<file path="src/rtl/uart_pkg.sv">
// Shared UART definitions used by the receiver and the transmitter.
//   uart_state_e      : frame state machine encoding
//   DEF_*             : default parameter values for the UART blocks
package uart_pkg;

  typedef enum logic [2:0] {
    IDLE   = 3'd0,
    START  = 3'd1,
    DATA   = 3'd2,
    PARITY = 3'd3,
    STOP   = 3'd4
  } uart_state_e;

  localparam int unsigned DEF_CLK_PER_BIT = 2604;
  localparam int unsigned DEF_DATA_BITS   = 8;
  localparam bit          DEF_PARITY_EN   = 1'b0;
  localparam bit          DEF_PARITY_ODD  = 1'b0;

endpackage

</file>
<file path="src/rtl/uart_sync.sv">
// Two-flop synchronizer for a single asynchronous input.
//   clk, rst_n : clock and async active-low reset (both flops reset to RST_VAL)
//   d          : asynchronous input
//   q          : synchronized output
module uart_sync #(
  parameter bit RST_VAL = 1'b1
) (
  input  logic clk,
  input  logic rst_n,
  input  logic d,
  output logic q
);

  logic meta;

  // Metastability-settling chain
  always_ff @(posedge clk or negedge rst_n) begin
    if (!rst_n) begin
      meta <= RST_VAL;
      q    <= RST_VAL;
    end else begin
      meta <= d;
      q    <= meta;
    end
  end

endmodule

</file>
<file path="src/rtl/uart_rx_cfg.sv">
// Configurable UART receiver: start/data/optional parity/stop, LSB first.
//   clk, rst_n : clock and async active-low reset
//   RX         : asynchronous serial line, idle high
//   clr_rdy    : consumer acknowledge, clears rdy and ovr_err
//   rdy        : received frame available
//   cmd        : last received data word
//   frm_err    : stop bit of last frame sampled low
//   par_err    : parity mismatch in last frame (0 when parity disabled)
//   ovr_err    : a frame completed while rdy was still high (sticky)
module uart_rx_cfg
  import uart_pkg::*;
#(
  parameter int unsigned CLK_PER_BIT = DEF_CLK_PER_BIT,
  parameter int unsigned DATA_BITS   = DEF_DATA_BITS,
  parameter bit          PARITY_EN   = DEF_PARITY_EN,
  parameter bit          PARITY_ODD  = DEF_PARITY_ODD
) (
  input  logic                 clk,
  input  logic                 rst_n,
  input  logic                 RX,
  input  logic                 clr_rdy,
  output logic                 rdy,
  output logic [DATA_BITS-1:0] cmd,
  output logic                 frm_err,
  output logic                 par_err,
  output logic                 ovr_err
);

  localparam int unsigned CNT_W = $clog2(CLK_PER_BIT);
  localparam int unsigned BC_W  = $clog2(DATA_BITS + 1);
  localparam int unsigned HALF  = CLK_PER_BIT / 2;

  logic                 rx_s;
  uart_state_e          state_q;
  uart_state_e          state_d;
  logic [CNT_W-1:0]     cnt_q;
  logic [BC_W-1:0]      bit_cnt_q;
  logic [DATA_BITS-1:0] shift_q;
  logic                 par_bad_q;

  logic half_hit_c;
  logic bit_hit_c;
  logic last_bit_c;
  logic cnt_clr_c;
  logic bit_clr_c;
  logic shift_c;
  logic par_smp_c;
  logic done_c;

  uart_sync #(
    .RST_VAL (1'b1)
  ) u_sync (
    .clk   (clk),
    .rst_n (rst_n),
    .d     (RX),
    .q     (rx_s)
  );

  assign half_hit_c = (cnt_q == CNT_W'(HALF - 1));
  assign bit_hit_c  = (cnt_q == CNT_W'(CLK_PER_BIT - 1));
  assign last_bit_c = (bit_cnt_q == BC_W'(DATA_BITS - 1));

  // State register
  always_ff @(posedge clk or negedge rst_n) begin
    if (!rst_n) begin
      state_q <= IDLE;
    end else begin
      state_q <= state_d;
    end
  end

  // Next-state logic
  always_comb begin
    state_d = state_q;
    case (state_q)
      IDLE: begin
        if (!rx_s) state_d = START;
      end
      START: begin
        // Mid-start-bit check rejects glitches shorter than half a bit
        if (half_hit_c) state_d = rx_s ? IDLE : DATA;
      end
      DATA: begin
        if (bit_hit_c && last_bit_c) state_d = PARITY_EN ? PARITY : STOP;
      end
      PARITY: begin
        if (bit_hit_c) state_d = STOP;
      end
      STOP: begin
        if (bit_hit_c) state_d = IDLE;
      end
      default: state_d = IDLE;
    endcase
  end

  // Datapath control decode
  always_comb begin
    cnt_clr_c = 1'b0;
    bit_clr_c = 1'b0;
    shift_c   = 1'b0;
    par_smp_c = 1'b0;
    done_c    = 1'b0;
    case (state_q)
      IDLE: begin
        cnt_clr_c = 1'b1;
        bit_clr_c = 1'b1;
      end
      START: begin
        cnt_clr_c = half_hit_c;
        bit_clr_c = 1'b1;
      end
      DATA: begin
        cnt_clr_c = bit_hit_c;
        shift_c   = bit_hit_c;
      end
      PARITY: begin
        cnt_clr_c = bit_hit_c;
        par_smp_c = bit_hit_c;
      end
      STOP: begin
        cnt_clr_c = bit_hit_c;
        done_c    = bit_hit_c;
      end
      default: begin
        cnt_clr_c = 1'b1;
        bit_clr_c = 1'b1;
      end
    endcase
  end

  // Baud/bit counters, shift register, parity check
  always_ff @(posedge clk or negedge rst_n) begin
    if (!rst_n) begin
      cnt_q     <= '0;
      bit_cnt_q <= '0;
      shift_q   <= '0;
      par_bad_q <= 1'b0;
    end else begin
      if (cnt_clr_c) cnt_q <= '0;
      else           cnt_q <= cnt_q + CNT_W'(1);

      if (bit_clr_c)    bit_cnt_q <= '0;
      else if (shift_c) bit_cnt_q <= bit_cnt_q + BC_W'(1);

      // LSB arrives first, so new bits enter at the top and walk down
      if (shift_c) shift_q <= {rx_s, shift_q[DATA_BITS-1:1]};

      if (par_smp_c) par_bad_q <= rx_s ^ (^shift_q) ^ PARITY_ODD;
    end
  end

  // Consumer-facing result registers
  always_ff @(posedge clk or negedge rst_n) begin
    if (!rst_n) begin
      rdy     <= 1'b0;
      cmd     <= '0;
      frm_err <= 1'b0;
      par_err <= 1'b0;
      ovr_err <= 1'b0;
    end else if (done_c) begin
      // Completion beats a same-cycle acknowledge; overrun only if unacknowledged
      rdy     <= 1'b1;
      cmd     <= shift_q;
      frm_err <= ~rx_s;
      par_err <= PARITY_EN & par_bad_q;
      ovr_err <= clr_rdy ? 1'b0 : (ovr_err | rdy);
    end else if (clr_rdy) begin
      rdy     <= 1'b0;
      ovr_err <= 1'b0;
    end
  end

endmodule

</file>
<file path="config.mk">
export PLATFORM = ihp-sg13g2
export DESIGN_NAME = uart_rx_cfg
export DESIGN_NICKNAME = d
export VERILOG_FILES = /design/src/rtl/uart_pkg.sv /design/src/rtl/uart_sync.sv /design/src/rtl/uart_rx_cfg.sv
export SDC_FILE = /design/constraint.sdc
export NUM_CORES = 1
export LEC_CHECK = 0
export ABC_AREA = 1
export BUFFER_PORTS_ARGS = -buffer_cell sg13g2_buf_1
export CAP_MARGIN = 20
export CORE_ASPECT_RATIO = 0.6
export CORE_MARGIN = 30
export CORE_UTILIZATION = 44
export DETAILED_ROUTE_END_ITERATION = 10
export PLACE_DENSITY = 0.73
export SLEW_MARGIN = 20
export SYNTH_ARGS = -nofsm -noshare
export SYNTH_HDL_FRONTEND = slang
export SYNTH_SLANG_ARGS = --single-unit
</file>
<file path="constraint.sdc">
create_clock -name clk -period 1.6 [get_ports clk]
set_clock_uncertainty 0.15 [all_clocks]
set_input_delay 0.08 -clock clk [delete_from_list [all_inputs] [get_ports clk]]
set_output_delay 0.08 -clock clk [all_outputs]
set_load 0.05 [all_outputs]
</file>
==> results.py, run 1 <==
metrics = {
    "synthesis": {
        "syn_area_mm2": 0.00333,
        "yosysWarnings": 1,
        "synth_compound_area_share_pct": 7.08,
        "synth-xor-area-share_pct": 0,
        "synthTopCellsByArea": "dfrbpq_1, nand2_1, nor2_1",
        "ys_ff_latch": 40,
        "yosys.area.top_type": "dfrbpq_1",
        "synth_cells": 203,
        "ys.flop_type": "dfrbpq_1",
        "yosysUniqueCellTypes": 26,
        "synth_comb_area_leader": "simple AND/OR/NAND/NOR gates",
        "synthMuxAreaShare_pct": 1.09,
        "seq_area_frac_synth_pct": 58.9,
        "synthMostInstantiatedCell": "dfrbpq_1",
        "synth-simple-area-share_pct": 25.9,
        "synthTopCellsByCount": "dfrbpq_1, inv_1, nand2_1",
        "synth_nets": 207,
        "postSynthAreaPerCell_um2": 16.4,
        "synth.top_cell.area_share_pct": 58.9,
    },
    "grt": {
        "grt_max_degree": 9,
        "grt_pass1_wl_um": 7950,
        "grt_pass1_vias": 1420,
        "overflow": 0,
        "grt_usage_pct": 3.28,
        "antenna_found_initial": 0,
    },
    "sta": {
        "fin_crit_ps": 1440,
        "fin_crit_sh_pct": 90.2,
        "setup_tns_ps": 0,
        "rsz0062_at_grt": "false",
        "relSlewSlack_pct": 90.8,
        "drv_fanout": 0,
        "fmax_mhz": 693,
        "worst_slew_pin_slew_ps": 232,
        "hold_viol_final": 0,
        "finalMaxSlewViolations": 0,
        "setup_viol": 0,
    },
    "die": {
        "die-height_um": 127,
        "dieArea_mm2": 0.0219,
        "taps": 0,
        "initial_utilization_pct": 46.3,
        "core-area_mm2": 0.00719,
        "pin_count": 16,
        "die_x_um": 172,
        "row_count": 17,
    },
    "power_and_ir_drop": {
        "power_switching_uw": 492,
        "internal-power_uw": 1790,
        "p_clk_share_pct": 18.3,
        "ir_drop_mv": 7.38,
        "powerDensity_mw_per_mm2": 622,
        "seqPwrFrac_pct": 65.9,
        "combPwrFrac_pct": 15.8,
        "netSwitchingFraction_pct": 21.6,
        "power_leakage_uw": 0.234,
    },
    "critical_path": {
        "cp-end-kind": "register",
        "crit_arrival_ps": 1390,
        "crit_fanout": 8,
        "crit_type": "register to register",
        "cp.required_ps": 1550,
        "start_kind": "register",
    },
    "min_path": {
        "hp-class": "register to register",
    },
    "final_layout": {
        "multi_input_area_mm2": 0.00114,
        "fin_nets": 244,
        "stdcell_count": 238,
        "area_delta_synth_final_pct": 10.0,
        "drive_gt1_share_pct": 8.82,
        "seq_area_mm2": 0.00196,
        "fillers": 414,
        "n_antenna_cell": 0,
    },
    "clock_network": {
        "cts_buffer_depth": 2,
        "cts_max_level": 3,
        "cts.clk_slew.worst_paths_ps": 40,
        "clock_sinks": 40,
        "cts_buffers": 9,
        "cts-root-buf": "buf_4",
        "cts_tree": "done",
        "clkLatencyLatePin_ps": 230,
        "cts_setup_buffers": 0,
    },
    "route": {
        "vias": 1379,
        "detail-route-antenna-nets": 0,
        "drt-metal2-wl_um": 2460,
        "dr.pass1.iters": 4,
        "drt_wl_total_um": 4980,
        "post-route-drc-count": 0,
        "wl_per_cell_um": 20.9,
        "route.metal3.wl_um": 2480,
        "vias_per_cell": 5.79,
        "wl_metal4_um": 42,
        "dr.first_iter.drc_count": 64,
    },
    "status": {
        "status": "finished clean",
    },
    "placed_design": {
        "hpwl_um": 3880,
        "portBuffers": 14,
        "place_inst": 226,
        "place_congestion": 0.491,
    },
    "flow_run": {
        "maxCapViolations": 0,
    },
}
## per-stage QoR
stage	hold slack (ps)	instance area [µm²]	utilization (%)	power, µW	worst slack (ps)
6_report	48.1	3660	51.0	2280	158
5_1_grt	52.0	3660	51.0	2380	36.7
4_1_cts	48.3	3660	50.9	2290	117
3_5_place_dp	37.8	3480	48.4	1870	150
3_3_place_gp	34.7	3480	48.4	1860	142
2_1_floorplan	-19.2	3330	-	1770	364
## layer usage
metal   part of all wire [%]  up-vias  global-route usage (%)
Metal5                     0        -                       0
Metal4                  0.84        0                       0
Metal3                    50        9                    6.04
Metal2                    49      612                    7.20
Metal1                     -      758                       -
## cell families after synthesis
logic type,after synthesis
other,1
muxes,2
DFF,40
AOI/OAI and AO/OA,25
buffers and inverters,34
and+or+nand+nor,101
## critical path: stages (launching register included)
cell      delay (ps)
dfrbpq_1         220
inv_1             70
nor4_2           190
nand3_1          190
nor2_2           160
buf_1            180
nor2_1            60
a21oi_1           80
## registers in the layout, indices dropped and copies added, names as in the netlist
register / cells
cnt_q: 12
rdy: 1
shift_q: 8
ovr_err: 1
u_sync.q: 1
bit_cnt_q: 4
frm_err: 1
u_sync.meta: 1
cmd: 8
state_q: 3
## power groups by stage
stage                     Sequential, µW  Clock (µW)  Combinational, µW
after CTS                           1500         430                358
after detailed placement            1510           0                351
after floorplan                     1510           0                268
after global routing                1510         464                408
after global placement              1520           0                347
final                               1500         417                361
## what timing repair did
item                                    4_1_cts  5_1_grt
hold buffers                                  3        0
endpoints found under the hold margin         6        0
endpoints found under the setup margin        0        2
resized for setup                             0        1
## path summary, 6_finish.rpt
check / start / end / slack (ps) / cells after the start
max in group asynchronous: rst_n / cmd[6]$_DFFE_PN0P_ / 490 / 4
worst min register to register: u_sync.meta$_DFF_PN1_ / u_sync.q$_DFF_PN1_ / 50 / 0
min in group asynchronous: rst_n / cnt_q[9]$_DFF_PN0_ / 300 / 2
worst min-delay path: u_sync.meta$_DFF_PN1_ / u_sync.q$_DFF_PN1_ / 50 / 0
worst max-delay path: cnt_q[9]$_DFF_PN0_ / shift_q[2]$_DFFE_PN0P_ / 160 / 7
worst max register to register: cnt_q[9]$_DFF_PN0_ / shift_q[2]$_DFFE_PN0P_ / 160 / 7
## placed cells by master, fill, tap and decap left out
| master | netlist | final |
|---|---|---|
| dfrbpq_1 | 40 | 40 |
| nand4_1 | 4 | 4 |
| nor2_2 | 3 | 3 |
| buf_2 | 0 | 1 |
| and2_1 | 2 | 2 |
| nor4_1 | 2 | 2 |
| tielo | 1 | 1 |
| nor3_2 | 2 | 2 |
| o21ai_1 | 11 | 11 |
| a22oi_1 | 1 | 1 |
| inv_8 | 1 | 1 |
| nor2b_2 | 1 | 1 |
| buf_1 | 1 | 24 |
| mux2_1 | 2 | 2 |
| inv_1 | 30 | 29 |
| nand2b_1 | 1 | 1 |
| buf_4 | 1 | 10 |
| nor4_2 | 1 | 1 |
| nand2_1 | 29 | 29 |
| nand3_1 | 8 | 8 |
| a21o_1 | 2 | 2 |
| nor2_1 | 27 | 27 |
| a21oi_1 | 11 | 11 |
| nor3_1 | 18 | 18 |
| dlygate4sd3_1 | 0 | 3 |
| inv_2 | 0 | 1 |
| nand2_2 | 1 | 1 |
| nor2b_1 | 2 | 2 |
## cell type report
type	instances	share of cell area, %
timing repair buffer	29	6.74
clock buffer	9	3.57
tie	1	0.198
multi-input combinational	128	31.0
inverter	31	5.00
sequential	40	53.5
Power figures use the tool's default switching activity.
==> run 2: changes to the inputs <==
- REMOVE_ABC_BUFFERS: default -> 1
==> run 2 against run 1 <==
Net effect: register-to-register slack got worse by 40 ps; die area unchanged; combinational power increased by 14%; largest cell class unchanged; sequential cell count unchanged; global-route usage increased by 0.20 points; sequential power about the same; sequential share of layout area decreased by 0.60 points; non-clock buffer count increased by 2; via count increased by 1.5%; clock-buffer cell count unchanged; worst hold slack improved by 7.5 ps; first-iteration DRC count decreased by 14%.
==> results.py, run 2 (synthesis results as in run 1) <==
metrics = {
    "status": {
        "status": "finished clean",
    },
    "clock_network": {
        "cts_buffer_depth": 2,
        "cts.clk_slew.worst_paths_ps": 40,
        "cts_buffers": 9,
        "cts_max_level": 3,
        "clock_sinks": 40,
        "cts-root-buf": "buf_4",
        "clkLatencyLatePin_ps": 220,
        "cts_setup_buffers": 0,
        "cts_tree": "done",
    },
    "route": {
        "dr.first_iter.drc_count": 55,
        "vias_per_cell": 5.83,
        "dr.pass1.iters": 4,
        "vias": 1399,
        "drt_wl_total_um": 5220,
        "wl_per_cell_um": 21.7,
        "post-route-drc-count": 0,
        "detail-route-antenna-nets": 0,
    },
    "final_layout": {
        "n_antenna_cell": 0,
        "fin_nets": 246,
        "drive_gt1_share_pct": 9.58,
        "multi_input_area_mm2": 0.00115,
        "largest_reg_flops": 12,
        "stdcell_count": 240,
        "fillers": 410,
        "finalInstanceArea_mm2": 0.00371,
        "final_cell_mix": "dfrbpq_1, inv_1, nand2_1",
        "reg_top3": "cnt_q (12), cmd (8), shift_q (8)",
        "seq_area_mm2": 0.00196,
        "largest-register": "cnt_q",
        "area_delta_synth_final_pct": 11.3,
        "layout_commonest_cell": "dfrbpq_1",
    },
    "die": {
        "dieArea_mm2": 0.0219,
        "core-area_mm2": 0.00719,
        "pin_count": 16,
        "row_count": 17,
        "taps": 0,
        "die-height_um": 127,
        "initial_utilization_pct": 46.3,
        "die_x_um": 172,
    },
    "sta": {
        "fin_crit_ps": 1480,
        "worst_slew_pin_slew_ps": 269,
        "rsz0062_at_grt": "false",
        "setup_viol": 0,
        "relSlewSlack_pct": 89.3,
        "drv_fanout": 0,
        "hold_viol_final": 0,
        "setup_ws_ps": 115,
        "fin_crit_sh_pct": 92.8,
        "finalMaxSlewViolations": 0,
        "fmax_mhz": 673,
        "setup_tns_ps": 0,
    },
    "grt": {
        "grt_pass1_vias": 1531,
        "grt_pass1_wl_um": 8470,
        "antenna_found_initial": 0,
        "grt_usage_pct": 3.48,
        "grt_max_degree": 9,
        "overflow": 0,
    },
    "min_path": {
        "min_path_cells": 0,
        "hp-class": "register to register",
        "hold_path_end": "u_sync.q$_DFF_PN1_",
        "hp-start": "u_sync.meta$_DFF_PN1_",
    },
    "critical_path": {
        "cp_top_family": "simple AND/OR/NAND/NOR gates",
        "slowest_stage": "dfrbpq_1",
        "reg2regPathDepth": 7,
        "start_kind": "register",
        "critPathMaxStageDelay_ps": 230,
        "crit_fanout": 8,
        "cp_num_buf_inv": 2,
        "r2r-start": "cnt_q[9]$_DFF_PN0_",
        "crit_arrival_ps": 1430,
        "cp.required_ps": 1550,
        "crit_type": "register to register",
        "r2r_setup_slack_ps": 120,
        "cp_cell_sequence": "inv_1, nor4_2, nand3_1, nor2_2, buf_1, nor2_1, a21oi_1",
        "regToRegEndpoint": "shift_q[0]$_DFFE_PN0P_",
        "cp-end-kind": "register",
    },
    "placed_design": {
        "pre_cts_slack_ps": 140,
        "place_congestion": 0.473,
        "place_inst": 228,
        "portBuffers": 14,
        "place_area_mm2": 0.00351,
        "hpwl_um": 4120,
    },
    "flow_run": {
        "maxCapViolations": 0,
    },
    "power_and_ir_drop": {
        "powerDensity_mw_per_mm2": 627,
        "power_leakage_uw": 0.232,
        "ir_drop_mv": 9.54,
    },
}
==> run 2: cell types whose count changed in the layout (fill, tap and decap cells not counted) <==
cell	change
nor4_1	-1
nor4_2	+1
buf_8	+1
buf_1	+1
==> run 2: through the flow <==
| step | util (%) | power (µW) | hold WS [ps] |
|---|---|---|---|
| 2_1_floorplan | - | 1770 | -19.2 |
| 4_1_cts | 51.4 | 2340 | 56.4 |
| 5_1_grt | 51.6 | 2420 | 66.4 |
| 3_5_place_dp | 48.9 | 1920 | 40.1 |
| 6_report | 51.6 | 2320 | 55.6 |
| 3_3_place_gp | 48.9 | 1910 | 42.2 |
==> run 2: layer usage <==
| layer | vias up | routed length, µm | track usage [%] |
|---|---|---|---|
| Metal4 | 0 | 91 | 0 |
| Metal3 | 16 | 2700 | 6.59 |
| Metal1 | 768 | - | - |
| Metal5 | - | 0 | 0 |
| Metal2 | 615 | 2430 | 7.39 |
==> run 2: power by group <==
part / switching [µW] / internal [µW]
registers: 44.0 / 1460
clock network: 207 / 206
logic: 248 / 163
total: 499 / 1820
==> run 2: final cells by class <==
class,instances,area share [%]
Sequential cell,40,52.9
Multi-Input combinational cell,128,31.0
Timing Repair Buffer,31,7.49
Inverter,31,4.95
Clock buffer,9,3.53
Tie cell,1,0.196
==> run 2: timing repair <==
action,CTS,global route
endpoints found under the setup margin,0,5
hold endpoints to repair,6,0
gates resized for setup,0,2
hold buffers,3,0
==> run 2: how the worst max path moves through the flow <==
| stage | from | to | slack, ps | cells after the start |
|---|---|---|---|---|
| after detailed placement | cnt_q[5]$_DFF_PN0_ | cmd[4]$_DFFE_PN0P_ | 140 | 9 |
| final | cnt_q[9]$_DFF_PN0_ | shift_q[0]$_DFFE_PN0P_ | 120 | 7 |
| after global routing | cnt_q[5]$_DFF_PN0_ | cmd[4]$_DFFE_PN0P_ | 10 | 9 |
| after CTS | cnt_q[5]$_DFF_PN0_ | cmd[4]$_DFFE_PN0P_ | 100 | 9 |
| after floorplan | cnt_q[9]$_DFF_PN0_ | bit_cnt_q[0]$_DFFE_PN0P_ | 290 | 7 |
| after global placement | cnt_q[5]$_DFF_PN0_ | cmd[4]$_DFFE_PN0P_ | 140 | 9 |
